This design was run with modified .lib files in place of the original ASAP7 PDK's. Gate delays, capacitances and power were changed (see the excerpt below), so these are not the results of the original ASAP7. The PDK's .lef, .gds and wire RC files are unchanged.

### src/rtl/csr_pkg.sv
// -----------------------------------------------------------------------------
// csr_pkg
// Shared definitions for the Zicsr counter-access path: counter CSR addresses,
// funct3 encodings, sequencer state enum, counter-select enum, the decoded
// operation struct and a helper that classifies an access as a write (or an
// unused encoding).
// -----------------------------------------------------------------------------
package csr_pkg;

    localparam int unsigned CSR_ADDR_W = 12;
    localparam int unsigned XLEN       = 32;

    // Zicntr user-level counter addresses
    localparam logic [11:0] CSR_CYCLE    = 12'hC00;
    localparam logic [11:0] CSR_TIME     = 12'hC01;
    localparam logic [11:0] CSR_INSTRET  = 12'hC02;
    localparam logic [11:0] CSR_CYCLEH   = 12'hC80;
    localparam logic [11:0] CSR_TIMEH    = 12'hC81;
    localparam logic [11:0] CSR_INSTRETH = 12'hC82;

    // Zicsr funct3 encodings
    localparam logic [2:0] F3_RW  = 3'b001;
    localparam logic [2:0] F3_RS  = 3'b010;
    localparam logic [2:0] F3_RC  = 3'b011;
    localparam logic [2:0] F3_RWI = 3'b101;
    localparam logic [2:0] F3_RSI = 3'b110;
    localparam logic [2:0] F3_RCI = 3'b111;

    typedef enum logic [1:0] {
        ST_IDLE    = 2'd0,
        ST_CAPTURE = 2'd1,
        ST_RESP    = 2'd2
    } csr_state_e;

    typedef enum logic [1:0] {
        CNTR_NONE    = 2'd0,
        CNTR_CYCLE   = 2'd1,
        CNTR_TIME    = 2'd2,
        CNTR_INSTRET = 2'd3
    } cntr_sel_e;

    typedef struct packed {
        logic [2:0]  funct3;
        logic [4:0]  rs1_idx;
        logic [11:0] addr;
    } csr_op_t;

    // True when the instruction would modify its CSR, or when funct3 is not a
    // Zicsr encoding at all. Set/clear forms with rs1/zimm == 0 are pure reads.
    function automatic logic op_not_read_only(input logic [2:0] funct3,
                                              input logic [4:0] rs1_idx);
        logic bad;
        case (funct3)
            F3_RW, F3_RWI:                bad = 1'b1;
            F3_RS, F3_RC, F3_RSI, F3_RCI: bad = (rs1_idx != 5'd0);
            default:                      bad = 1'b1;  // 000 / 100
        endcase
        return bad;
    endfunction

endpackage

### src/rtl/csr_access_unit_if.sv
// -----------------------------------------------------------------------------
// csr_access_unit_if
// Request/response bundle between the execute stage and csr_access_unit.
//   req_valid/req_ready       : request handshake (master -> unit)
//   req_funct3/csr_addr/rs1_* : decoded CSR instruction fields
//   resp_valid/resp_ready     : response handshake (unit -> writeback)
//   resp_rdata/resp_illegal   : value for rd and illegal-instruction flag
// master = pipeline side, slave = csr_access_unit.
// -----------------------------------------------------------------------------
interface csr_access_unit_if;
    import csr_pkg::*;

    logic                  req_valid;
    logic                  req_ready;
    logic [2:0]            req_funct3;
    logic [CSR_ADDR_W-1:0] req_csr_addr;
    logic [4:0]            req_rs1_idx;
    logic [XLEN-1:0]       req_rs1_data;
    logic                  resp_valid;
    logic                  resp_ready;
    logic [XLEN-1:0]       resp_rdata;
    logic                  resp_illegal;

    modport master (
        output req_valid, req_funct3, req_csr_addr, req_rs1_idx, req_rs1_data,
        output resp_ready,
        input  req_ready, resp_valid, resp_rdata, resp_illegal
    );

    modport slave (
        input  req_valid, req_funct3, req_csr_addr, req_rs1_idx, req_rs1_data,
        input  resp_ready,
        output req_ready, resp_valid, resp_rdata, resp_illegal
    );

endinterface

### src/rtl/csr_access_unit_checker.sv
// -----------------------------------------------------------------------------
// csr_access_unit_checker
// Protocol checks for csr_access_unit.
//   clk, reset_n  : clock and synchronous active-low reset
//   other_retire  : non-CSR retirement from the pipeline
//   csr_retire    : CSR instruction retiring through the response handshake
// Two retirements in one cycle would lose an instret increment.
// -----------------------------------------------------------------------------
module csr_access_unit_checker (
    input logic clk,
    input logic reset_n,
    input logic other_retire,
    input logic csr_retire
);

    a_single_retire: assert property (
        @(posedge clk) disable iff (!reset_n) !(other_retire && csr_retire)
    );

endmodule

### src/rtl/csr_legality_check.sv
// -----------------------------------------------------------------------------
// csr_legality_check
// Combinational legality decode for a counter CSR access.
//   addr_i      : CSR address
//   funct3_i    : Zicsr funct3
//   rs1_idx_i   : rs1 index / zimm
//   illegal_o   : access must raise illegal-instruction
//   cntr_sel_o  : which counter pair the address maps to (CNTR_NONE if none)
// CNTR_ACCESS_MASK: bit0 cycle, bit1 time, bit2 instret readable.
// -----------------------------------------------------------------------------
module csr_legality_check
    import csr_pkg::*;
#(
    parameter logic [2:0] CNTR_ACCESS_MASK = 3'b111
) (
    input  logic [11:0] addr_i,
    input  logic [2:0]  funct3_i,
    input  logic [4:0]  rs1_idx_i,
    output logic        illegal_o,
    output cntr_sel_e   cntr_sel_o
);

    cntr_sel_e sel_s;
    logic      mask_ok_s;

    // Map address to counter pair, then gate by the access mask and op type
    always_comb begin
        sel_s     = CNTR_NONE;
        mask_ok_s = 1'b0;
        case (addr_i)
            CSR_CYCLE,   CSR_CYCLEH:   sel_s = CNTR_CYCLE;
            CSR_TIME,    CSR_TIMEH:    sel_s = CNTR_TIME;
            CSR_INSTRET, CSR_INSTRETH: sel_s = CNTR_INSTRET;
            default:                   sel_s = CNTR_NONE;
        endcase
        case (sel_s)
            CNTR_CYCLE:   mask_ok_s = CNTR_ACCESS_MASK[0];
            CNTR_TIME:    mask_ok_s = CNTR_ACCESS_MASK[1];
            CNTR_INSTRET: mask_ok_s = CNTR_ACCESS_MASK[2];
            default:      mask_ok_s = 1'b0;  // unknown address
        endcase
        illegal_o  = ~mask_ok_s | op_not_read_only(funct3_i, rs1_idx_i);
        cntr_sel_o = sel_s;
    end

endmodule

### src/rtl/csr_access_unit.sv
// -----------------------------------------------------------------------------
// csr_access_unit
// Execute-stage sequencer for Zicsr reads of the Zicntr counters.
//   clk, reset_n              : clock, synchronous active-low reset
//   bus (slave)               : request / response handshakes (see _if)
//   csr_addr                  : registered address to the counter file
//   csr_content               : combinational read data from the counter file
//   other_retire              : a non-CSR instruction retires this cycle
//   disable_instret_increment : to counter file, low when anything retires
// Flow: IDLE (accept, decode legality) -> CAPTURE (sample counter) -> RESP
// (hold result until writeback takes it). One instruction at a time.
// -----------------------------------------------------------------------------
module csr_access_unit
    import csr_pkg::*;
#(
    parameter logic [2:0] CNTR_ACCESS_MASK = 3'b111
) (
    input  logic                  clk,
    input  logic                  reset_n,
    csr_access_unit_if.slave      bus,
    output logic [CSR_ADDR_W-1:0] csr_addr,
    input  logic [XLEN-1:0]       csr_content,
    input  logic                  other_retire,
    output logic                  disable_instret_increment
);

    csr_state_e      state_q,      state_d;
    csr_op_t         op_q,         op_d;
    logic            legal_q,      legal_d;
    logic [XLEN-1:0] rdata_q,      rdata_d;
    logic            illegal_q,    illegal_d;
    logic            req_ready_q,  req_ready_d;
    logic            resp_valid_q, resp_valid_d;

    logic            chk_illegal_s;
    cntr_sel_e       chk_sel_s;
    logic            csr_retire_s;
    logic            unused_bits_s;

    csr_legality_check #(
        .CNTR_ACCESS_MASK (CNTR_ACCESS_MASK)
    ) u_legality (
        .addr_i     (bus.req_csr_addr),
        .funct3_i   (bus.req_funct3),
        .rs1_idx_i  (bus.req_rs1_idx),
        .illegal_o  (chk_illegal_s),
        .cntr_sel_o (chk_sel_s)
    );

    // Next-state and output-register logic of the three-step sequencer
    always_comb begin
        state_d      = state_q;
        op_d         = op_q;
        legal_d      = legal_q;
        rdata_d      = rdata_q;
        illegal_d    = illegal_q;
        req_ready_d  = req_ready_q;
        resp_valid_d = resp_valid_q;
        case (state_q)
            ST_IDLE: begin
                if (bus.req_valid) begin
                    state_d     = ST_CAPTURE;
                    op_d        = '{funct3:  bus.req_funct3,
                                    rs1_idx: bus.req_rs1_idx,
                                    addr:    bus.req_csr_addr};
                    legal_d     = ~chk_illegal_s;
                    req_ready_d = 1'b0;
                end else begin
                    req_ready_d = 1'b1;
                end
            end
            ST_CAPTURE: begin
                // Illegal accesses never expose counter data
                if (legal_q) begin
                    rdata_d = csr_content;
                end else begin
                    rdata_d = 32'h0000_0000;
                end
                illegal_d    = ~legal_q;
                resp_valid_d = 1'b1;
                state_d      = ST_RESP;
            end
            ST_RESP: begin
                if (bus.resp_ready) begin
                    state_d      = ST_IDLE;
                    resp_valid_d = 1'b0;
                    req_ready_d  = 1'b1;
                end else begin
                    resp_valid_d = 1'b1;
                end
            end
            default: begin
                state_d      = ST_IDLE;
                resp_valid_d = 1'b0;
                req_ready_d  = 1'b1;
            end
        endcase
    end

    // State and output registers with synchronous reset
    always_ff @(posedge clk) begin
        if (!reset_n) begin
            state_q      <= ST_IDLE;
            op_q         <= '{funct3: 3'b000, rs1_idx: 5'd0, addr: 12'h000};
            legal_q      <= 1'b0;
            rdata_q      <= 32'h0000_0000;
            illegal_q    <= 1'b0;
            req_ready_q  <= 1'b1;
            resp_valid_q <= 1'b0;
        end else begin
            state_q      <= state_d;
            op_q         <= op_d;
            legal_q      <= legal_d;
            rdata_q      <= rdata_d;
            illegal_q    <= illegal_d;
            req_ready_q  <= req_ready_d;
            resp_valid_q <= resp_valid_d;
        end
    end

    assign csr_addr         = op_q.addr;
    assign bus.req_ready    = req_ready_q;
    assign bus.resp_valid   = resp_valid_q;
    assign bus.resp_rdata   = rdata_q;
    assign bus.resp_illegal = illegal_q;

    // A legal CSR read retires when writeback takes it; an illegal one traps
    assign csr_retire_s = resp_valid_q & bus.resp_ready & ~illegal_q;
    assign disable_instret_increment = ~(other_retire | csr_retire_s);

    // rs1 data is never needed (all targets are read-only); funct3/rs1 are
    // latched for trace visibility and counter select is for later M-mode use
    assign unused_bits_s = ^{bus.req_rs1_data, op_q.funct3, op_q.rs1_idx,
                             chk_sel_s};

    csr_access_unit_checker u_checker (
        .clk          (clk),
        .reset_n      (reset_n),
        .other_retire (other_retire),
        .csr_retire   (csr_retire_s)
    );

endmodule

### src/flat_wrapper.sv
// flat-port wrapper written by rule: the top's interface ports become plain ports
module csr_access_unit_flat import csr_pkg::*;
#(
    parameter logic [2:0] CNTR_ACCESS_MASK = 3'b111
)
  (clk, reset_n, csr_addr, csr_content, other_retire, disable_instret_increment, bus_req_valid, bus_req_funct3, bus_req_csr_addr, bus_req_rs1_idx, bus_req_rs1_data, bus_resp_ready, bus_req_ready, bus_resp_valid, bus_resp_rdata, bus_resp_illegal);
  csr_access_unit_if bus_i ();
  input  logic clk;
  input  logic reset_n;
  output logic [CSR_ADDR_W-1:0] csr_addr;
  input  logic [XLEN-1:0] csr_content;
  input  logic other_retire;
  output logic disable_instret_increment;
  input wire logic [$bits(bus_i.req_valid)-1:0] bus_req_valid;
  input wire logic [$bits(bus_i.req_funct3)-1:0] bus_req_funct3;
  input wire logic [$bits(bus_i.req_csr_addr)-1:0] bus_req_csr_addr;
  input wire logic [$bits(bus_i.req_rs1_idx)-1:0] bus_req_rs1_idx;
  input wire logic [$bits(bus_i.req_rs1_data)-1:0] bus_req_rs1_data;
  input wire logic [$bits(bus_i.resp_ready)-1:0] bus_resp_ready;
  output wire logic [$bits(bus_i.req_ready)-1:0] bus_req_ready;
  output wire logic [$bits(bus_i.resp_valid)-1:0] bus_resp_valid;
  output wire logic [$bits(bus_i.resp_rdata)-1:0] bus_resp_rdata;
  output wire logic [$bits(bus_i.resp_illegal)-1:0] bus_resp_illegal;
  assign bus_i.req_valid = bus_req_valid;
  assign bus_i.req_funct3 = bus_req_funct3;
  assign bus_i.req_csr_addr = bus_req_csr_addr;
  assign bus_i.req_rs1_idx = bus_req_rs1_idx;
  assign bus_i.req_rs1_data = bus_req_rs1_data;
  assign bus_i.resp_ready = bus_resp_ready;
  assign bus_req_ready = bus_i.req_ready;
  assign bus_resp_valid = bus_i.resp_valid;
  assign bus_resp_rdata = bus_i.resp_rdata;
  assign bus_resp_illegal = bus_i.resp_illegal;
  csr_access_unit #(.CNTR_ACCESS_MASK(CNTR_ACCESS_MASK)) u_core (.clk(clk), .reset_n(reset_n), .bus(bus_i), .csr_addr(csr_addr), .csr_content(csr_content), .other_retire(other_retire), .disable_instret_increment(disable_instret_increment));
endmodule
### config.mk
export PLATFORM = asap7
export DESIGN_NAME = csr_access_unit_flat
export DESIGN_NICKNAME = d
export VERILOG_FILES = /design/src/rtl/csr_pkg.sv /design/src/rtl/csr_access_unit_if.sv /design/src/rtl/csr_access_unit_checker.sv /design/src/rtl/csr_legality_check.sv /design/src/rtl/csr_access_unit.sv /design/src/flat_wrapper.sv
export SDC_FILE = /design/constraint.sdc
export NUM_CORES = 1
export LEC_CHECK = 0
export BC_NLDM_LIB_FILES = /design/modified/asap7sc7p5t_AO_RVT_FF_nldm_211120.lib /design/modified/asap7sc7p5t_INVBUF_RVT_FF_nldm_220122.lib /design/modified/asap7sc7p5t_OA_RVT_FF_nldm_211120.lib /design/modified/asap7sc7p5t_SIMPLE_RVT_FF_nldm_211120.lib /design/modified/asap7sc7p5t_SEQ_RVT_FF_nldm_220123.lib
export BUFFER_PORTS_ARGS = -buffer_cell BUFx3_ASAP7_75t_R
export CORE_MARGIN = 2
export CORE_UTILIZATION = 39
export CORNER = BC
export CTS_BUF_LIST = BUFx8_ASAP7_75t_R
export DETAILED_ROUTE_END_ITERATION = 10
export GPL_TIMING_DRIVEN = 0
export PLACE_DENSITY = 0.84
export SLEW_MARGIN = 25
export SYNTH_ARGS = -nofsm -noshare
export SYNTH_HDL_FRONTEND = slang
export SYNTH_SLANG_ARGS = --single-unit
### constraint.sdc
# times in ps, capacitances in fF
create_clock -name clk -period 97 [get_ports clk]
set_input_delay 9.7 -clock clk [delete_from_list [all_inputs] [get_ports clk]]
set_output_delay 9.7 -clock clk [all_outputs]
set_load 0.5 [all_outputs]
### asap7_excerpts/config.mk
# Excerpt of asap7/config.mk
# A value set with ?= is a default, which the design's own settings replace.
export DONT_USE_CELLS          = *x1p*_ASAP7* *xp*_ASAP7*
export DONT_USE_CELLS          += SDF* ICG*
export MIN_ROUTING_LAYER       ?= M2
export MIN_CLK_ROUTING_LAYER   ?= M4
export MAX_ROUTING_LAYER       ?= M7
### asap7_excerpts/tech.lef
# Excerpt of asap7/lef/asap7_tech_1x_201209.lef
LAYER M1
  TYPE ROUTING ;
  DIRECTION VERTICAL ;
  PITCH 0.036 ;
  WIDTH 0.018 ;
END M1
LAYER M2
  TYPE ROUTING ;
  DIRECTION HORIZONTAL ;
  WIDTH 0.018 ;
  PITCH 0.045 0.036 ;
END M2
LAYER M3
  TYPE ROUTING ;
  DIRECTION VERTICAL ;
  PITCH 0.036 ;
  WIDTH 0.018 ;
END M3
LAYER M4
  TYPE ROUTING ;
  DIRECTION HORIZONTAL ;
  PITCH 0.048 ;
  WIDTH 0.024 ;
END M4
LAYER M5
  TYPE ROUTING ;
  DIRECTION VERTICAL ;
  PITCH 0.048 ;
  WIDTH 0.024 ;
END M5
LAYER M6
  TYPE ROUTING ;
  DIRECTION HORIZONTAL ;
  PITCH 0.064 ;
  WIDTH 0.032 ;
END M6
LAYER M7
  TYPE ROUTING ;
  DIRECTION VERTICAL ;
  PITCH 0.064 ;
  WIDTH 0.032 ;
  TYPE ROUTING ;
  DIRECTION VERTICAL ;
END M7
# Excerpt of asap7/lef/asap7sc7p5t_28_R_1x_220121a.lef
SITE asap7sc7p5t
  CLASS CORE ;
  SIZE 0.054 BY 0.270 ;
END asap7sc7p5t
### asap7_excerpts/setRC.tcl
# Excerpt of asap7/setRC.tcl
# kohm/um and fF/um, for estimates until the routed wires are extracted.
set_layer_rc -layer M2 -resistance 4.62311E-02 -capacitance 1.84542E-01
set_layer_rc -layer M3 -resistance 3.63251E-02 -capacitance 1.53955E-01
set_layer_rc -layer M4 -resistance 2.03083E-02 -capacitance 1.89434E-01
set_layer_rc -layer M5 -resistance 1.93005E-02 -capacitance 1.71593E-01
set_layer_rc -layer M6 -resistance 1.18619E-02 -capacitance 1.76146E-01
set_layer_rc -layer M7 -resistance 1.25311E-02 -capacitance 1.47030E-01
set_wire_rc -signal -resistance 3.23151E-02 -capacitance 1.73323E-01
set_wire_rc -clock -resistance 5.13971E-02 -capacitance 1.44549E-01
### asap7_excerpts/modified/cells.lib
/* modified .lib: these are not the original PDK's values */
/* An excerpt, not the whole library; the values are the modified ones that the flow read. It holds,
   for a selection of cell families, the type with the most total area after synthesis (run 1). Some
   cells of the worst setup path after synthesis (run 1) are included. Delay tables are given for
   some arcs of that path, cut to the rows and columns near its slews and loads. Further tables are
   examples, with their first few index points only. Units and nominal conditions, the same in each
   file, are given once. Other cells, attributes and tables are omitted. */
/* /design/modified/asap7sc7p5t_AO_RVT_FF_nldm_211120.lib (modified) */
library (asap7sc7p5t_AO_RVT_FF_nldm_211120) {
  delay_model : table_lookup;
  capacitive_load_unit (1,ff);
  leakage_power_unit : "1pW";
  time_unit : "1ps";
  voltage_unit : "1V";
  nom_voltage : 0.77;
  lu_table_template (delay_template_7x7_x1) {
    variable_1 : input_net_transition;
    variable_2 : total_output_net_capacitance;
  }
  cell (AOI211x1_ASAP7_75t_R) {
    area : 0.17496;
    leakage_power () {
      value : 34.5852;
    }
    pin (Y) {
      direction : output;
      function : "(!A1 * !B * !C) + (!A2 * !B * !C)";
      timing () {
        related_pin : "A1";
        timing_sense : negative_unate;
        timing_type : combinational;
        cell_rise (delay_template_7x7_x1) {
          index_1 ("5, 10, 20");
          index_2 ("0.72, 1.44");
          values ( \
            "7.79759, 10.0295", \
            "8.64869, 10.8909", \
            "9.90468, 12.3108" \
          );
        }
      }
    }
    pin (A1) {
      direction : input;
      capacitance : 1.16303;
    }
    pin (A2) {
      direction : input;
      capacitance : 1.26619;
    }
    pin (B) {
      direction : input;
      capacitance : 1.23834;
    }
    pin (C) {
      direction : input;
      capacitance : 1.34579;
    }
  }
}
/* /design/modified/asap7sc7p5t_INVBUF_RVT_FF_nldm_220122.lib (modified) */
library (asap7sc7p5t_INVBUF_RVT_FF_nldm_211120) {
  lu_table_template (delay_template_7x7_x1) {
    variable_1 : input_net_transition;
    variable_2 : total_output_net_capacitance;
  }
  cell (BUFx2_ASAP7_75t_R) {
    area : 0.0729;
    leakage_power () {
      value : 106.984;
    }
    pin (Y) {
      direction : output;
      function : "A";
    }
    pin (A) {
      direction : input;
      capacitance : 0.600124;
    }
  }
  cell (BUFx3_ASAP7_75t_R) {
    area : 0.08748;
    pin (Y) {
      direction : output;
      function : "A";
      timing () {
        related_pin : "A";
        timing_sense : positive_unate;
        timing_type : combinational;
        cell_fall (delay_template_7x7_x1) {
          index_1 ("5, 10");
          index_2 ("5.76, 11.52");
          values ( \
            "9.07615, 11.7149", \
            "9.96072, 12.6005" \
          );
        }
      }
    }
    pin (A) {
      direction : input;
      capacitance : 0.721254;
    }
  }
  cell (INVx1_ASAP7_75t_R) {
    area : 0.04374;
    leakage_power () {
      value : 28.0499;
    }
    pin (Y) {
      direction : output;
      function : "!A";
    }
    pin (A) {
      direction : input;
      capacitance : 0.765762;
    }
  }
  cell (INVx2_ASAP7_75t_R) {
    area : 0.05832;
    pin (Y) {
      direction : output;
      function : "!A";
      timing () {
        related_pin : "A";
        timing_sense : negative_unate;
        timing_type : combinational;
        cell_fall (delay_template_7x7_x1) {
          index_1 ("10, 20, 40");
          index_2 ("1.44, 2.88");
          values ( \
            "3.40923, 4.69716", \
            "4.28698, 6.00585", \
            "5.38003, 7.70296" \
          );
        }
      }
    }
    pin (A) {
      direction : input;
      capacitance : 1.4789;
    }
  }
}
/* /design/modified/asap7sc7p5t_OA_RVT_FF_nldm_211120.lib (modified) */
library (asap7sc7p5t_OA_RVT_FF_nldm_211120) {
  lu_table_template (delay_template_7x7_x1) {
    variable_1 : input_net_transition;
    variable_2 : total_output_net_capacitance;
  }
  power_lut_template (power_template_7x7_x1) {
    variable_1 : input_transition_time;
    variable_2 : total_output_net_capacitance;
  }
  cell (OA21x2_ASAP7_75t_R) {
    area : 0.10206;
    leakage_power () {
      value : 112.473;
    }
    pin (Y) {
      direction : output;
      function : "(A1 * B) + (A2 * B)";
      timing () {
        related_pin : "A1";
        timing_sense : positive_unate;
        timing_type : combinational;
        cell_rise (delay_template_7x7_x1) {
          index_1 ("5, 10");
          index_2 ("1.44, 2.88");
          values ( \
            "15.1489, 17.6", \
            "16.5644, 19.0161" \
          );
        }
      }
      internal_power () {
        related_pin : "B";
        when : "(!A1 * A2)";
        rise_power (power_template_7x7_x1) {
          index_1 ("5, 10");
          index_2 ("1.44, 2.88");
          values ( \
            "0.187935, 0.196632", \
            "0.182828, 0.190948" \
          );
        }
      }
    }
    pin (A1) {
      direction : input;
      capacitance : 0.766763;
    }
    pin (A2) {
      direction : input;
      capacitance : 0.804128;
    }
    pin (B) {
      direction : input;
      capacitance : 0.789038;
    }
  }
}
/* /design/modified/asap7sc7p5t_SIMPLE_RVT_FF_nldm_211120.lib (modified) */
library (asap7sc7p5t_SIMPLE_RVT_FF_nldm_250407) {
  lu_table_template (delay_template_7x7) {
    variable_1 : input_net_transition;
    variable_2 : total_output_net_capacitance;
  }
  power_lut_template (power_template_7x7) {
    variable_1 : input_transition_time;
    variable_2 : total_output_net_capacitance;
  }
  cell (AND2x2_ASAP7_75t_R) {
    area : 0.08748;
    pin (Y) {
      direction : output;
      function : "(A * B)";
      timing () {
        related_pin : "A";
        timing_sense : positive_unate;
        timing_type : combinational;
        cell_fall (delay_template_7x7) {
          index_1 ("5, 10");
          index_2 ("1.44, 2.88, 5.76");
          values ( \
            "8.42967, 9.71571, 11.9018", \
            "9.39919, 10.6853, 12.874" \
          );
        }
      }
    }
    pin (A) {
      direction : input;
      capacitance : 0.605114;
    }
    pin (B) {
      direction : input;
      capacitance : 0.617402;
    }
  }
  cell (AND3x1_ASAP7_75t_R) {
    area : 0.08748;
    cell_leakage_power : 51.5858;
    leakage_power () {
      value : 51.5858;
    }
    pin (Y) {
      direction : output;
      function : "(A * B * C)";
      internal_power () {
        related_pin : "C";
        rise_power (power_template_7x7) {
          index_1 ("5, 10");
          index_2 ("0.72, 1.44");
          values ( \
            "0.445414, 0.45751", \
            "0.43228, 0.444245" \
          );
        }
      }
    }
    pin (A) {
      direction : input;
      capacitance : 0.699055;
    }
    pin (B) {
      direction : input;
      capacitance : 0.655318;
    }
    pin (C) {
      direction : input;
      capacitance : 0.690596;
    }
  }
  cell (NAND3x2_ASAP7_75t_R) {
    area : 0.2916;
    cell_leakage_power : 203.042;
    leakage_power () {
      value : 203.042;
    }
    pin (Y) {
      direction : output;
      function : "(!A) + (!B) + (!C)";
      timing () {
        related_pin : "A";
        timing_sense : negative_unate;
        timing_type : combinational;
        cell_rise (delay_template_7x7) {
          index_1 ("5, 10, 20");
          index_2 ("1.44, 2.88");
          values ( \
            "5.39616, 6.99103", \
            "6.55895, 8.12585", \
            "8.3888, 10.3569" \
          );
        }
      }
    }
    pin (A) {
      direction : input;
      capacitance : 2.60199;
    }
    pin (B) {
      direction : input;
      capacitance : 2.53885;
    }
    pin (C) {
      direction : input;
      capacitance : 2.35557;
    }
  }
  cell (NOR2x1_ASAP7_75t_R) {
    area : 0.08748;
    cell_leakage_power : 55.9649;
    leakage_power () {
      value : 55.9649;
    }
    pin (Y) {
      direction : output;
      function : "(!A * !B)";
      timing () {
        related_pin : "B";
        timing_sense : negative_unate;
        timing_type : combinational;
        cell_rise (delay_template_7x7) {
          index_1 ("5, 10, 20");
          index_2 ("0.72, 1.44, 2.88");
          values ( \
            "2.98652, 3.96769, 5.86005", \
            "3.67537, 4.71505, 6.62285", \
            "4.55938, 5.95125, 8.1842" \
          );
        }
      }
    }
    pin (A) {
      direction : input;
      capacitance : 0.947813;
    }
    pin (B) {
      direction : input;
      capacitance : 0.960645;
    }
  }
  cell (OR2x2_ASAP7_75t_R) {
    area : 0.08748;
    cell_leakage_power : 104.663;
    leakage_power () {
      value : 104.663;
    }
    pin (Y) {
      direction : output;
      function : "(A) + (B)";
      timing () {
        related_pin : "A";
        timing_sense : positive_unate;
        timing_type : combinational;
        cell_rise (delay_template_7x7) {
          index_1 ("5, 10, 20");
          index_2 ("1.44, 2.88, 5.76");
          values ( \
            "9.42724, 10.9817, 13.7221", \
            "10.4573, 12.0078, 14.7532", \
            "12.3987, 13.9491, 16.6873" \
          );
        }
      }
    }
    pin (A) {
      direction : input;
      capacitance : 0.643013;
    }
    pin (B) {
      direction : input;
      capacitance : 0.640687;
    }
  }
}
/* /design/modified/asap7sc7p5t_SEQ_RVT_FF_nldm_220123.lib (modified) */
library (asap7sc7p5t_SEQ_RVT_FF_nldm_220123) {
  lu_table_template (delay_template_7x7) {
    variable_1 : input_net_transition;
    variable_2 : total_output_net_capacitance;
  }
  power_lut_template (passive_power_template_7x1) {
    variable_1 : input_transition_time;
  }
  cell (DFFHQNx1_ASAP7_75t_R) {
    area : 0.2916;
    leakage_power () {
      value : 122.065;
    }
    pin (QN) {
      direction : output;
      function : "IQN";
      timing () {
        related_pin : "CLK";
        timing_sense : non_unate;
        timing_type : rising_edge;
        cell_rise (delay_template_7x7) {
          index_1 ("5, 10");
          index_2 ("5.76, 11.52");
          values ( \
            "33.0557, 43.269", \
            "34.054, 44.2756" \
          );
        }
      }
    }
    pin (CLK) {
      direction : input;
      capacitance : 0.642072;
      internal_power () {
        when : "(!D * !QN)";
        fall_power (passive_power_template_7x1) {
          index_1 ("5, 10, 20");
          values ( \
            "0.956219, 0.9485, 0.941631" \
          );
        }
      }
    }
    pin (D) {
      direction : input;
      capacitance : 0.76426;
    }
    ff (IQN,IQNN) {
      clocked_on : "CLK";
      next_state : "!D";
    }
  }
}
The following results are with the modified .lib, not the original.
After elaboration in Yosys (flattened, before gate mapping)
Index checks and enable logic that the tools add are counted.
{"block": "totals", "regBits": 50, "latchBits": 0, "ramBits": 0, "romBits": 0, "input_bits": 89, "output_inout_bits": 48, "word_cells": 56, "memories": 0}
{"block": "classes", "add_sub_neg": 0, "n_mul": 0, "n_div": 0, "n_lt_le_gt_ge": 0, "n_eq_ne": 17, "shift": 0, "n_mux": 12, "n_bitwise": 10, "reduce_logical": 10}
{"operator": "== test 12 bit, second input constant", "n": 6}
{"operator": "2-to-1 mux 32 bit", "n": 1}
{"operator": "case mux 2 bit (3 select lines)", "n": 2}
{"operator": "== test 2 bit, second input constant", "n": 3}
{"operator": "== test 3 x 2 -> 1 bit, second input constant", "n": 2}
{"operator": "== test 3 bit, second input constant", "n": 2}
{"operator": "NOT 1 bit", "n": 6}
{"operator": "case mux 1 bit (3 select lines)", "n": 2}
{"operator": "AND reduction 2 bit", "n": 3}
{"operator": "OR reduction 2 bit", "n": 3}
{"operator": "2-to-1 mux 1 bit", "n": 5}
{"operator": "nonzero test 5 bit", "n": 1}
{"operator": "== test 2 x 1 -> 1 bit, second input constant", "n": 2}
{"operator": "2-to-1 mux 2 bit", "n": 2}
{"operator": "!= test 2 bit, second input constant", "n": 2}
{"operator": "OR reduction 4 bit", "n": 1}
{"operator": "OR reduction 3 bit", "n": 1}
{"operator": "bitwise AND 1 bit", "n": 2}
{"operator": "zero test 2 bit", "n": 1}
{"operator": "OR 1 bit", "n": 2}

Logic depth before layout (Yosys ltp)
Gate-level depths: netlist (run 1).
{"block": "depth", "depth_word": 9, "depth_mapped": 6, "mapped_depth_nobuf": 4}

Modules after synthesis
A second synthesis (run 1) with hierarchy kept.
{"block": "unflattened", "hier_cells": 278, "area_unflattened_um2": 34.365}
{"module": "csr_access_unit", "n_inst": 1, "cells_each": 262, "area_each_um2": 32.922}
{"module": "csr_legality_check", "n_inst": 1, "cells_each": 16, "area_each_um2": 1.443}

Least setup slack after synthesis (run 1)
Ideal clock, no wire load.
{"block": "synth_path", "path_type": "register -> register", "start": "register u_core.state_q[0]", "end": "register u_core.rdata_q[12], in the netlist u_core.bus.resp_rdata[12]", "setup_ps": 9.6, "arrival_ps": 87.0, "slack_ps": 0.3, "path_stages_with_launch": 7, "n_path_buf": 2, "path_cell_list": "DFFHQNx1 INVx2 AND2x2 BUFx3 BUFx3 NOR2x1 OA21x2"}
{"block": "synth_between", "elab_chain_len": 1}
{"item": "start, declared", "line_no": "csr_access_unit.sv:27", "rtl": "csr_state_e state_q, state_d;"}
{"item": "start signal, assigned", "line_no": "csr_access_unit.sv:111", "rtl": "state_q <= state_d;"}
{"item": "== test 2 x 1 -> 1 bit", "line_no": "csr_access_unit.sv:59", "rtl": "case (state_q)"}
{"item": "end signal, assigned", "line_no": "csr_access_unit.sv:114", "rtl": "rdata_q <= rdata_d;"}
{"item": "end, declared", "line_no": "csr_access_unit.sv:30", "rtl": "logic [XLEN-1:0] rdata_q, rdata_d;"}
Every way passes these cells.
A chain may end at the register's enable or synchronous reset.

Worst setup path in the final report (run 1)
{"block": "layout_path", "start": "register u_core.state_q[0]", "end": "register u_core.state_q[1]"}
{"block": "layout_between", "elab_chain_len": 3, "elab_cells_between_ends": 7}
{"item": "== test 2 bit / zero test 2 bit (equally long branches)", "line_no": "csr_access_unit.sv:59"}
{"item": "!= test 2 bit (no line)"}
{"item": "AND reduction 2 bit (no line)"}
Several ways; a longest one is shown, not always the timed one.

Use of the excerpt's cells after synthesis (run 1)
{"cell_type": "DFFHQNx1", "n": 50, "area_um2": 14.580}
{"cell_type": "OA21x2", "n": 35, "area_um2": 3.572}
{"cell_type": "AND3x1", "n": 36, "area_um2": 3.149}
{"cell_type": "NOR2x1", "n": 35, "area_um2": 3.062}
{"cell_type": "INVx1", "n": 51, "area_um2": 2.231}
{"cell_type": "OR2x2", "n": 12, "area_um2": 1.050}
{"cell_type": "BUFx2", "n": 11, "area_um2": 0.802}
{"cell_type": "BUFx3", "n": 6, "area_um2": 0.525}
{"cell_type": "NAND3x2", "n": 1, "area_um2": 0.292}
{"cell_type": "AND2x2", "n": 2, "area_um2": 0.175}
{"cell_type": "AOI211x1", "n": 1, "area_um2": 0.175}
{"cell_type": "INVx2", "n": 1, "area_um2": 0.058}
{"cell_type": "types not in the excerpt (9)", "n": 23, "area_um2": 2.581}
{"cell_type": "all cells", "n": 264, "area_um2": 32.251}

Slew, load and delay along the worst setup path after synthesis (run 1)
Ideal clock, no wire load.
{"block": "synth_launch", "path_type": "register -> register", "launch_clk_at_ps": 0.0}
{"cell_type": "DFFHQNx1", "pins": "CLK -> QN", "edge_in_out": "rise -> rise", "input_slew_ps": 0.0, "output_load_fF": 6.17, "arc_delay_ps": 32.8, "t_out_ps": 32.8}
{"cell_type": "INVx2", "pins": "A -> Y", "edge_in_out": "rise -> fall", "input_slew_ps": 28.3, "output_load_fF": 2.06, "arc_delay_ps": 5.6, "t_out_ps": 38.4}
{"cell_type": "AND2x2", "pins": "A -> Y", "edge_in_out": "fall -> fall", "input_slew_ps": 6.8, "output_load_fF": 2.52, "arc_delay_ps": 9.7, "t_out_ps": 48.1}
{"cell_type": "BUFx3", "pins": "A -> Y", "edge_in_out": "fall -> fall", "input_slew_ps": 5.6, "output_load_fF": 7.20, "arc_delay_ps": 9.8, "t_out_ps": 58.0}
{"cell_type": "BUFx3", "pins": "A -> Y", "edge_in_out": "fall -> fall", "input_slew_ps": 8.3, "output_load_fF": 9.59, "arc_delay_ps": 11.4, "t_out_ps": 69.4}
{"cell_type": "NOR2x1", "pins": "B -> Y", "edge_in_out": "fall -> rise", "input_slew_ps": 10.4, "output_load_fF": 0.76, "arc_delay_ps": 3.8, "t_out_ps": 73.1}
{"cell_type": "OA21x2", "pins": "A1 -> Y", "edge_in_out": "rise -> rise", "input_slew_ps": 4.6, "output_load_fF": 0.76, "arc_delay_ps": 13.9, "t_out_ps": 87.0}
{"block": "synth_path_end", "arrival_ps": 87.0, "t_required_ps": 87.4, "slack_ps": 0.3}

The following results are with the modified .lib, not the original.
==> impl.org, run 1 <==
** Clocking
- Max clock buf depth :: 2
- Clock slew at reported path FFs :: 10 ps
- The clock reaches the later pin of the worst-skew pair after 21 ps.
- Clock Root Buffer :: BUFx8_ASAP7_75t_R
- # clock sinks :: 50
- Depth of the CTS H-tree :: 2
- The number of clock buffers added by TritonCTS is 5.
- CTS tree :: done

** Worst setup path
- Biggest fanout along the worst timing path :: 10
- By startpoint and endpoint, the worst setup path is classified as register to register.
- Worst Setup Start Kind :: register
- For this design, the slowest cell found on the critical path is DFFHQNx2_ASAP7_75t_R.
- For this run, the slowest stage of the critical path takes 31 ps.
- Kind of end point of the critical path :: register
- The cell that appears most often on the critical path is BUFx3_ASAP7_75t_R.
- Worst EP required :: 113 ps
- For the worst setup path, the data arrival time is 111 ps.
- Ordered cell list for the critical path :: INVx2 > AND2x2 > BUFx3 > BUFx3 > OA21x2
- Buf+Inv Stages, Crit Path :: 3
- On the critical path the largest part of the delay comes from flip-flops.

** Layout
- Final standard cell area without fillers :: 44.60 µm²
- Relative to the synthesized area, the layout overhead comes to 38.29%.
- Post-route core utilization :: 0.5551
- Number of nets at the end of the flow :: 466
- In the final layout, the share of cells above drive strength 1 is 0.5225.
- Total of fill cells in the finished design :: 452
- Non-filler instance count after layout :: 443
- Antenna diodes :: 0

** Detailed routing
- Across all layers, the routed design uses 2547 vias.
- For this run, design rule violations remaining after detail routing come to 0.
- The routed design uses 336 µm of M3 wire.
- The pre-antenna-repair detailed-routing pass consisted of 3 iterations.
- The detail route stage leaves a number of antenna-violating nets equal to 0.
- Dividing the detail-routed via count by the number of cells gives 5.749.
- In this run, the number of DRC markers left after iteration 0 of detailed routing was 23.
- Detailed routing placed a total of 102 µm of wire on M4.
- Wires add up to 811 µm.
- In the final routing, the length of wire on M2 measures 304 µm.
- Dividing the detail-routed wire length by the instance count gives 1.831 µm.

** Global route
- Global-route wire length before repair :: 1.264 mm
- After global routing the overflow that remains totals 0.
- Pin count of the biggest net entering global routing :: 15
- Across every metal layer, demand over resource in global routing totals 0.05770.
- The number of global-route vias before repair came to 2484.

** Synth
- A synthesized cell averages 0.1222 µm².
- Synthesis handed over a netlist of 264 instances.
- Post-synth top flop :: DFFHQNx1_ASAP7_75t_R
- The share of the Yosys chip area taken by registers is 0.4521.
- Synthesized Nets :: 353
- Yosys warns :: 1
- The netlist uses 21 different library cells.
- After synthesis the netlist holds a flip-flop and latch count of 50.
- Counting flops with an async set or reset pin after synthesis yields a share of 0.
- After synthesis the cells add up to 32.25 µm².

** STA
- Headroom to the max-slew limit came out at 0.9245.
- Pins Over Slew Limit :: 0
- After layout, the worst setup slack is 1.763 ps.
- Minimum hold slack :: 3.639 ps
- Setup repair after global routing could not meet its margin everywhere.
- For the pin with the worst max-slew slack, the measured transition is 24.16 ps.
- Counting I/O delays and the setup requirement, the final critical path takes 95.24 ps.
- For the final database, setup skew stands at 2.205 ps.
- The total count of hold-check failures in the final report came to 0.
- Setup-violating endpoint count in the final report :: 0
- Timing would allow up to 10500 MHz.
- Final period utilization :: 0.9818

** Die
- Total I/O pin count :: 137
- Die Outline Area :: 171.4 µm²
- The core region is 80.35 µm².
- Number of placement rows :: 33
- Effective utilization at floorplan :: 0.4014
- Die Height :: 13.09 µm
- DIE WIDTH :: 13.09 µm

** Placement
- Worst slack, placed :: -5.956 ps
- Number of cells in the design after placement :: 432
- IO Port Bufs :: 102
- Summing all placed instances gives a cell area of 43.10 µm².
- The congestion estimate from routability-driven global placement came to 0.5429.
- HPWL Detailed :: 647.9 µm

** Power and ir drop
- Power per cell area :: 43690 mW/mm²
- Across the VDD grid, the largest voltage drop is 13.88 mV.
- Summed over all cells, the static leakage comes to 30.53 nW.

** Status
- The flow ran to the end, and the final reports show no timing, DRC or antenna violations.

** Flow run
- Max-cap violations in this run came to 0.

** Worst hold path
- Type of the tightest min-delay check :: primary input to register
## worst register-to-register path: stages, from the launching register on
cell and delay, ps:
DFFHQNx2_ASAP7_75t_R 31, INVx2_ASAP7_75t_R 6, AND2x2_ASAP7_75t_R 10, BUFx3_ASAP7_75t_R 11
BUFx3_ASAP7_75t_R 12, OA21x2_ASAP7_75t_R 20
## report_power, final
group	internal, mW	switching, mW
registers	1.06	0.00949
clock network	0.296	0.302
logic	0.166	0.112
total	1.53	0.423
## synth_stat cells, types with 2 or more instances
cell type             count  area share
DFFHQNx1_ASAP7_75t_R     50        0.45
BUFx2_ASAP7_75t_R        11       0.025
AND2x2_ASAP7_75t_R        2      0.0054
OR4x1_ASAP7_75t_R         2      0.0063
OA21x2_ASAP7_75t_R       35        0.11
INVx1_ASAP7_75t_R        51       0.069
OA211x2_ASAP7_75t_R      13       0.047
OR2x2_ASAP7_75t_R        12       0.033
NAND2x1_ASAP7_75t_R       2      0.0054
BUFx3_ASAP7_75t_R         6       0.016
AND3x1_ASAP7_75t_R       36       0.098
NOR2x1_ASAP7_75t_R       35       0.095
## cells by family (layout without fill, tap and decap cells)
logic type | count (synthesis) | count (layout) | share of synthesized area
AO/OA/AOI/OAI | 52 | 52 | 0.1731
buffers and inverters | 70 | 183 | 0.1166
flip-flops | 50 | 50 | 0.4521
AND/OR/NAND/NOR | 92 | 92 | 0.2581
## path summary, 6_finish.rpt
path / depth (start not counted) / startpoint / to / slack [ps]
worst max-delay path: 5 / u_core.state_q[0] / u_core.state_q[1] / 2
worst min-delay path: 3 / reset_n / u_core.state_q[0] / 4
worst max register to register: 5 / u_core.state_q[0] / u_core.state_q[1] / 2
worst min register to register: 2 / u_core.bus.resp_rdata[31] / u_core.bus.resp_rdata[31] / 36
## area by class of cell
cell class	instances	area, µm²	area share
inverter	52	2.289	0.05132
tap	66	1.925	0.04315
sequential	50	14.59	0.3272
buffer	18	1.560	0.03498
timing repair buffer	106	9.302	0.2086
clock inverter	2	0.1458	0.003269
clock buffer	5	0.8748	0.01961
multi-input combinational	144	13.91	0.3119
## metrics by stage
step	TNS, ps	power [mW]
finish	0	1.949
CTS	0	1.961
floorplan	0	1.231
detailed placement	-163.0	1.369
global placement	-146.7	1.368
global route	-4.225	1.991
## sequential cells by signal, summed over array words and instances (netlist names)
signal and cells:
u_core.bus.resp_valid 1, u_core.bus.resp_rdata 32, u_core.csr_addr 12, u_core.bus.resp_illegal 1, u_core.legal_q 1, u_core.bus.req_ready 1, u_core.state_q 2
## cell usage in the layout, fill, tap and decap left out, types with 2 or more instances in the layout
master                count
NAND2x1_ASAP7_75t_R       2
BUFx8_ASAP7_75t_R         5
AND3x1_ASAP7_75t_R       36
BUFx6f_ASAP7_75t_R        2
BUFx3_ASAP7_75t_R       106
OR2x2_ASAP7_75t_R        12
NOR2x1_ASAP7_75t_R       35
OA211x2_ASAP7_75t_R      13
DFFHQNx1_ASAP7_75t_R     49
BUFx4f_ASAP7_75t_R        3
OR4x1_ASAP7_75t_R         2
INVx1_ASAP7_75t_R        51
OA21x2_ASAP7_75t_R       35
AND2x2_ASAP7_75t_R        2
BUFx2_ASAP7_75t_R        13
INVx2_ASAP7_75t_R         2
## repair_timing
| action | 4_1_cts | 5_1_grt |
|---|---|---|
| resized for setup | 1 | 3 |
| setup buffers | 2 | 0 |
| endpoints found under the setup margin | 30 | 21 |
| endpoints found under the hold margin | 1 | 0 |
| hold buffers | 2 | 0 |
## metal layers
layer  vias to the layer above  track usage  part of all wire
M1                        1058            -                 -
M2                        1269       0.1198              0.37
M3                         156       0.1026              0.41
M4                          64      0.03630              0.13
M5                           0      0.02707             0.084
M6                           0            0                 0
M7                           -            0                 0
No activity file was read; power rests on OpenSTA's default activity.
==> run 2, diff against run 1 <==
Settings changed: ABC_AREA set to 1.
The following results are with the modified .lib, not the original.
==> impl.org, run 2 <==
** Clocking
- Depth of the CTS H-tree :: 2
- Clock Root Buffer :: BUFx8_ASAP7_75t_R
- Latest clock arrival within the worst-skew pair :: 21 ps
- TritonCTS Buffers :: 5
- No sink is reached through more buffers than the 2 on the longest clock path.
- Clock-pin slew was measured on the worst setup and hold paths at 11 ps.
- CTS tree :: done
- # clock sinks :: 50

** Worst setup path
- Measured in cells, the most critical reg-to-reg path has a length of 5.
- Delay of the slowest cell on the worst path :: 32 ps
- Kind of end point of the critical path :: register
- Buf+Inv Stages, Crit Path :: 2
- The critical path in this run is classified as register to register.
- The largest individual stage delay along the critical path comes from the cell DFFHQNx2_ASAP7_75t_R.
- Biggest fanout along the worst timing path :: 10
- Worst Setup Start Kind :: register
- Worst EP required :: 111 ps
- Worst path top cell family by delay :: flip-flops
- Data on the critical path arrives at its endpoint at 108 ps.
- Traced cell by cell, the critical path runs through AND3x1 > BUFx2 > BUFx3 > NOR2x1 > AOI211x1.
- Counting buffers and inverters, the worst setup path is 5 cells deep.

** Synth
- Counting distinct cell types in the post-synthesis netlist gives 17.
- For this run, the number of Yosys warnings is 1.
- Post-synthesis cell type with the largest combined area :: DFFHQNx1_ASAP7_75t_R
- The mapped netlist covers 33.96 µm².
- Synth area leaders :: DFFHQNx1_ASAP7_75t_R, NOR2x1_ASAP7_75t_R, INVx1_ASAP7_75t_R
- Share of synthesized registers carrying an async set or reset :: 0
- Synthesis produced 287 cells.
- Fraction of synthesized cell area taken by the top area cell type :: 0.4294
- Syn Area/Cell :: 0.1183 µm²
- Portion of the post-synthesis area used by sequential elements :: 0.4294
- Among all flip-flop cells after synthesis, the most frequent one is DFFHQNx1_ASAP7_75t_R.
- The most common cell in the synthesized netlist is INVx1_ASAP7_75t_R.
- Number of flip-flops and latches in the synthesized netlist :: 50
- Most instantiated cells after synthesis :: INVx1_ASAP7_75t_R, NOR2x1_ASAP7_75t_R, DFFHQNx1_ASAP7_75t_R
- Synthesized Nets :: 376

** Layout
- For this run, the number of standard cells in the final layout without fillers is 491.
- Layout-stage area growth over the synthesis result :: 41.60%
- Share of cells above drive strength 1 :: 0.3765
- Most frequent cells in the layout :: BUFx3_ASAP7_75t_R, INVx1_ASAP7_75t_R, NOR2x1_ASAP7_75t_R
- Leaving out fill and tap cells, the most frequent cell in the layout is BUFx3_ASAP7_75t_R.
- Antenna diodes :: 0
- Fill cells in the final layout number 455.
- The net count of the finished layout is 513.
- The register with the most flip-flops in the layout has 32 of them.

** Worst hold path
- Along the worst hold path, the cell count comes to 4.
- The tightest min-delay check is of the primary input to register type.

** STA
- The total count of hold-check failures in the final report came to 0.
- Setup-violating endpoint count in the final report :: 0
- Minimum period implied by the final worst setup slack :: 94.01 ps
- The final-report max-slew violation count is 0.
- At the pin with the least slew margin, the transition time is 28.63 ps.
- Timing would allow up to 10640 MHz.
- Between clock sinks in the finished design, the worst skew comes to 1.805 ps.
- The worst pin sits at a relative slew slack of 0.9105.
- Total negative setup slack :: 0 ps
- Final period utilization :: 0.9692
- Setup repair after global routing left no endpoint under its margin.

** Global route
- The first global-routing pass estimated 1.337 mm of wire.
- In the global route stage, M4 resource usage came out at 0.02172.
- For this run, global-route usage on M3 was measured as 0.1105.
- The total overflow left after global routing is 0.
- M2 is the most crowded layer.
- In the global route stage, M2 resource usage came out at 0.1137.
- Number of global-route vias before repair :: 2773
- Entering global routing, the biggest net connects 16 pins.
- Global router's overall resource usage :: 0.05773

** Detailed routing
- After detailed routing, the number of remaining DRC violations is 0.
- The first routing iteration left 50 violations.
- ANT nets after route :: 0
- The first detailed-routing pass took 3 iterations.
- Via count of the routed design :: 2652
- After detailed routing, the average wire length per cell comes to 1.703 µm.
- Summed over all layers, the routed wires come to 836 µm.
- Detail-routed via count per cell :: 5.401

** Placement
- Once placement completed, the tool counted placed cells totaling 454.
- Detailed placement ended at an HPWL of 673 µm.
- RePlAce Congestion :: 0.5178
- Input and output buffers added on the ports amount to 101.

** Power and ir drop
- IR analysis of the VDD net gives a maximum drop of 11.27 mV.
- Power per cell area :: 44820 mW/mm²
- For this design the static power due to leakage is 30.06 nW.
- Summing internal, switching and leakage power gives 2.155 mW.

** Die
- For this design the top-level I/O count stands at 137.
- Die Outline Area :: 177.7 µm²
- Effective utilization at floorplan :: 0.4127
- In this run the core area contains 33 standard-cell rows.
- Die Height :: 13.33 µm
- Total core area :: 82.27 µm²
- Measured along the x axis, the die boundary spans 13.33 µm.

** Flow run
- MaxCap Viol Count :: 0

** Status
- The flow ran to the end, and the final reports show no timing, DRC or antenna violations.
## run 2: cell count changes after synthesis, moves of 15 or more
cell / before / now
INVx1_ASAP7_75t_R: 51 / 75
NOR2x1_ASAP7_75t_R: 35 / 66
AO21x1_ASAP7_75t_R: 1 / 16
AOI22x1_ASAP7_75t_R: 0 / 16
AND3x1_ASAP7_75t_R: 36 / 20
OA21x2_ASAP7_75t_R: 35 / 1
## run 2: cells by family after synthesis
kind of cell | share of synthesized area
and+or+nand+nor | 0.2666
buffers and inverters | 0.1310
DFF | 0.4294
AOI/OAI and AO/OA | 0.1730
## run 2: report_power, final
| group | internal, mW | total, mW | switching, mW |
|---|---|---|---|
| logic | 0.232 | 0.424 | 0.192 |
| clock network | 0.303 | 0.619 | 0.316 |
| registers | 1.09 | 1.11 | 0.0198 |
## run 2: worst paths after layout
| path | to | slack, ps | startpoint |
|---|---|---|---|
| hold reg to reg | u_core.csr_addr[8] | 29 | u_core.csr_addr[8] |
| hold / removal | u_core.bus.resp_rdata[2] | 0.6 | csr_content[2] |
| setup reg to reg | u_core.csr_addr[1] | 3 | u_core.state_q[1] |
| setup / recovery | u_core.csr_addr[1] | 3 | u_core.state_q[1] |
## run 2: stage by stage
step	hold WS [ps]	util	setup slack [ps]	area, µm²
floorplan	9.175	-	0.9637	33.96
global placement	15.58	0.5435	-3.794	44.72
detailed placement	16.00	0.5435	-4.744	44.72
CTS	0.7027	0.5825	0.3753	47.92
global route	0.5137	0.5844	1.310	48.08
finish	0.5829	0.5844	2.989	48.08
## run 2: timing repair
item                                   in CTS  in global routing
pin swaps                                   1                  0
hold buffers                               27                  0
setup buffers                               1                  1
setup endpoints to repair                  20                 27
cloned                                      0                  0
resized for setup                           4                  4
endpoints found under the hold margin      27                  0
## run 2: tightest hold or removal path: cells and delay by family
family | cells | cell delay [ps]
AO/OA/AOI/OAI | 1 | 4
buffers and inverters | 2 | 12
AND/OR/NAND/NOR | 1 | 3
## run 2: layout make-up
type,instances,area [µm²],area share
plain buffers,14,1.137,0.02365
clock buffers,5,0.8748,0.01819
well taps,66,1.925,0.04002
inverters,77,3.412,0.07095
flip-flops and latches,50,14.61,0.3038
repair buffers,130,10.98,0.2283
multi-input cells,146,14.93,0.3105
clock inverters,3,0.2187,0.004548
## run 2: metal layers
layer  share of wire  vias up  routed length [µm]
M2              0.38     1308                 315
M4             0.085       61                  71
M3              0.44      146                 367
M6                 0        0                   0
M5             0.097        0                  81
M7                 0        -                   0
M1                 -     1137                   -
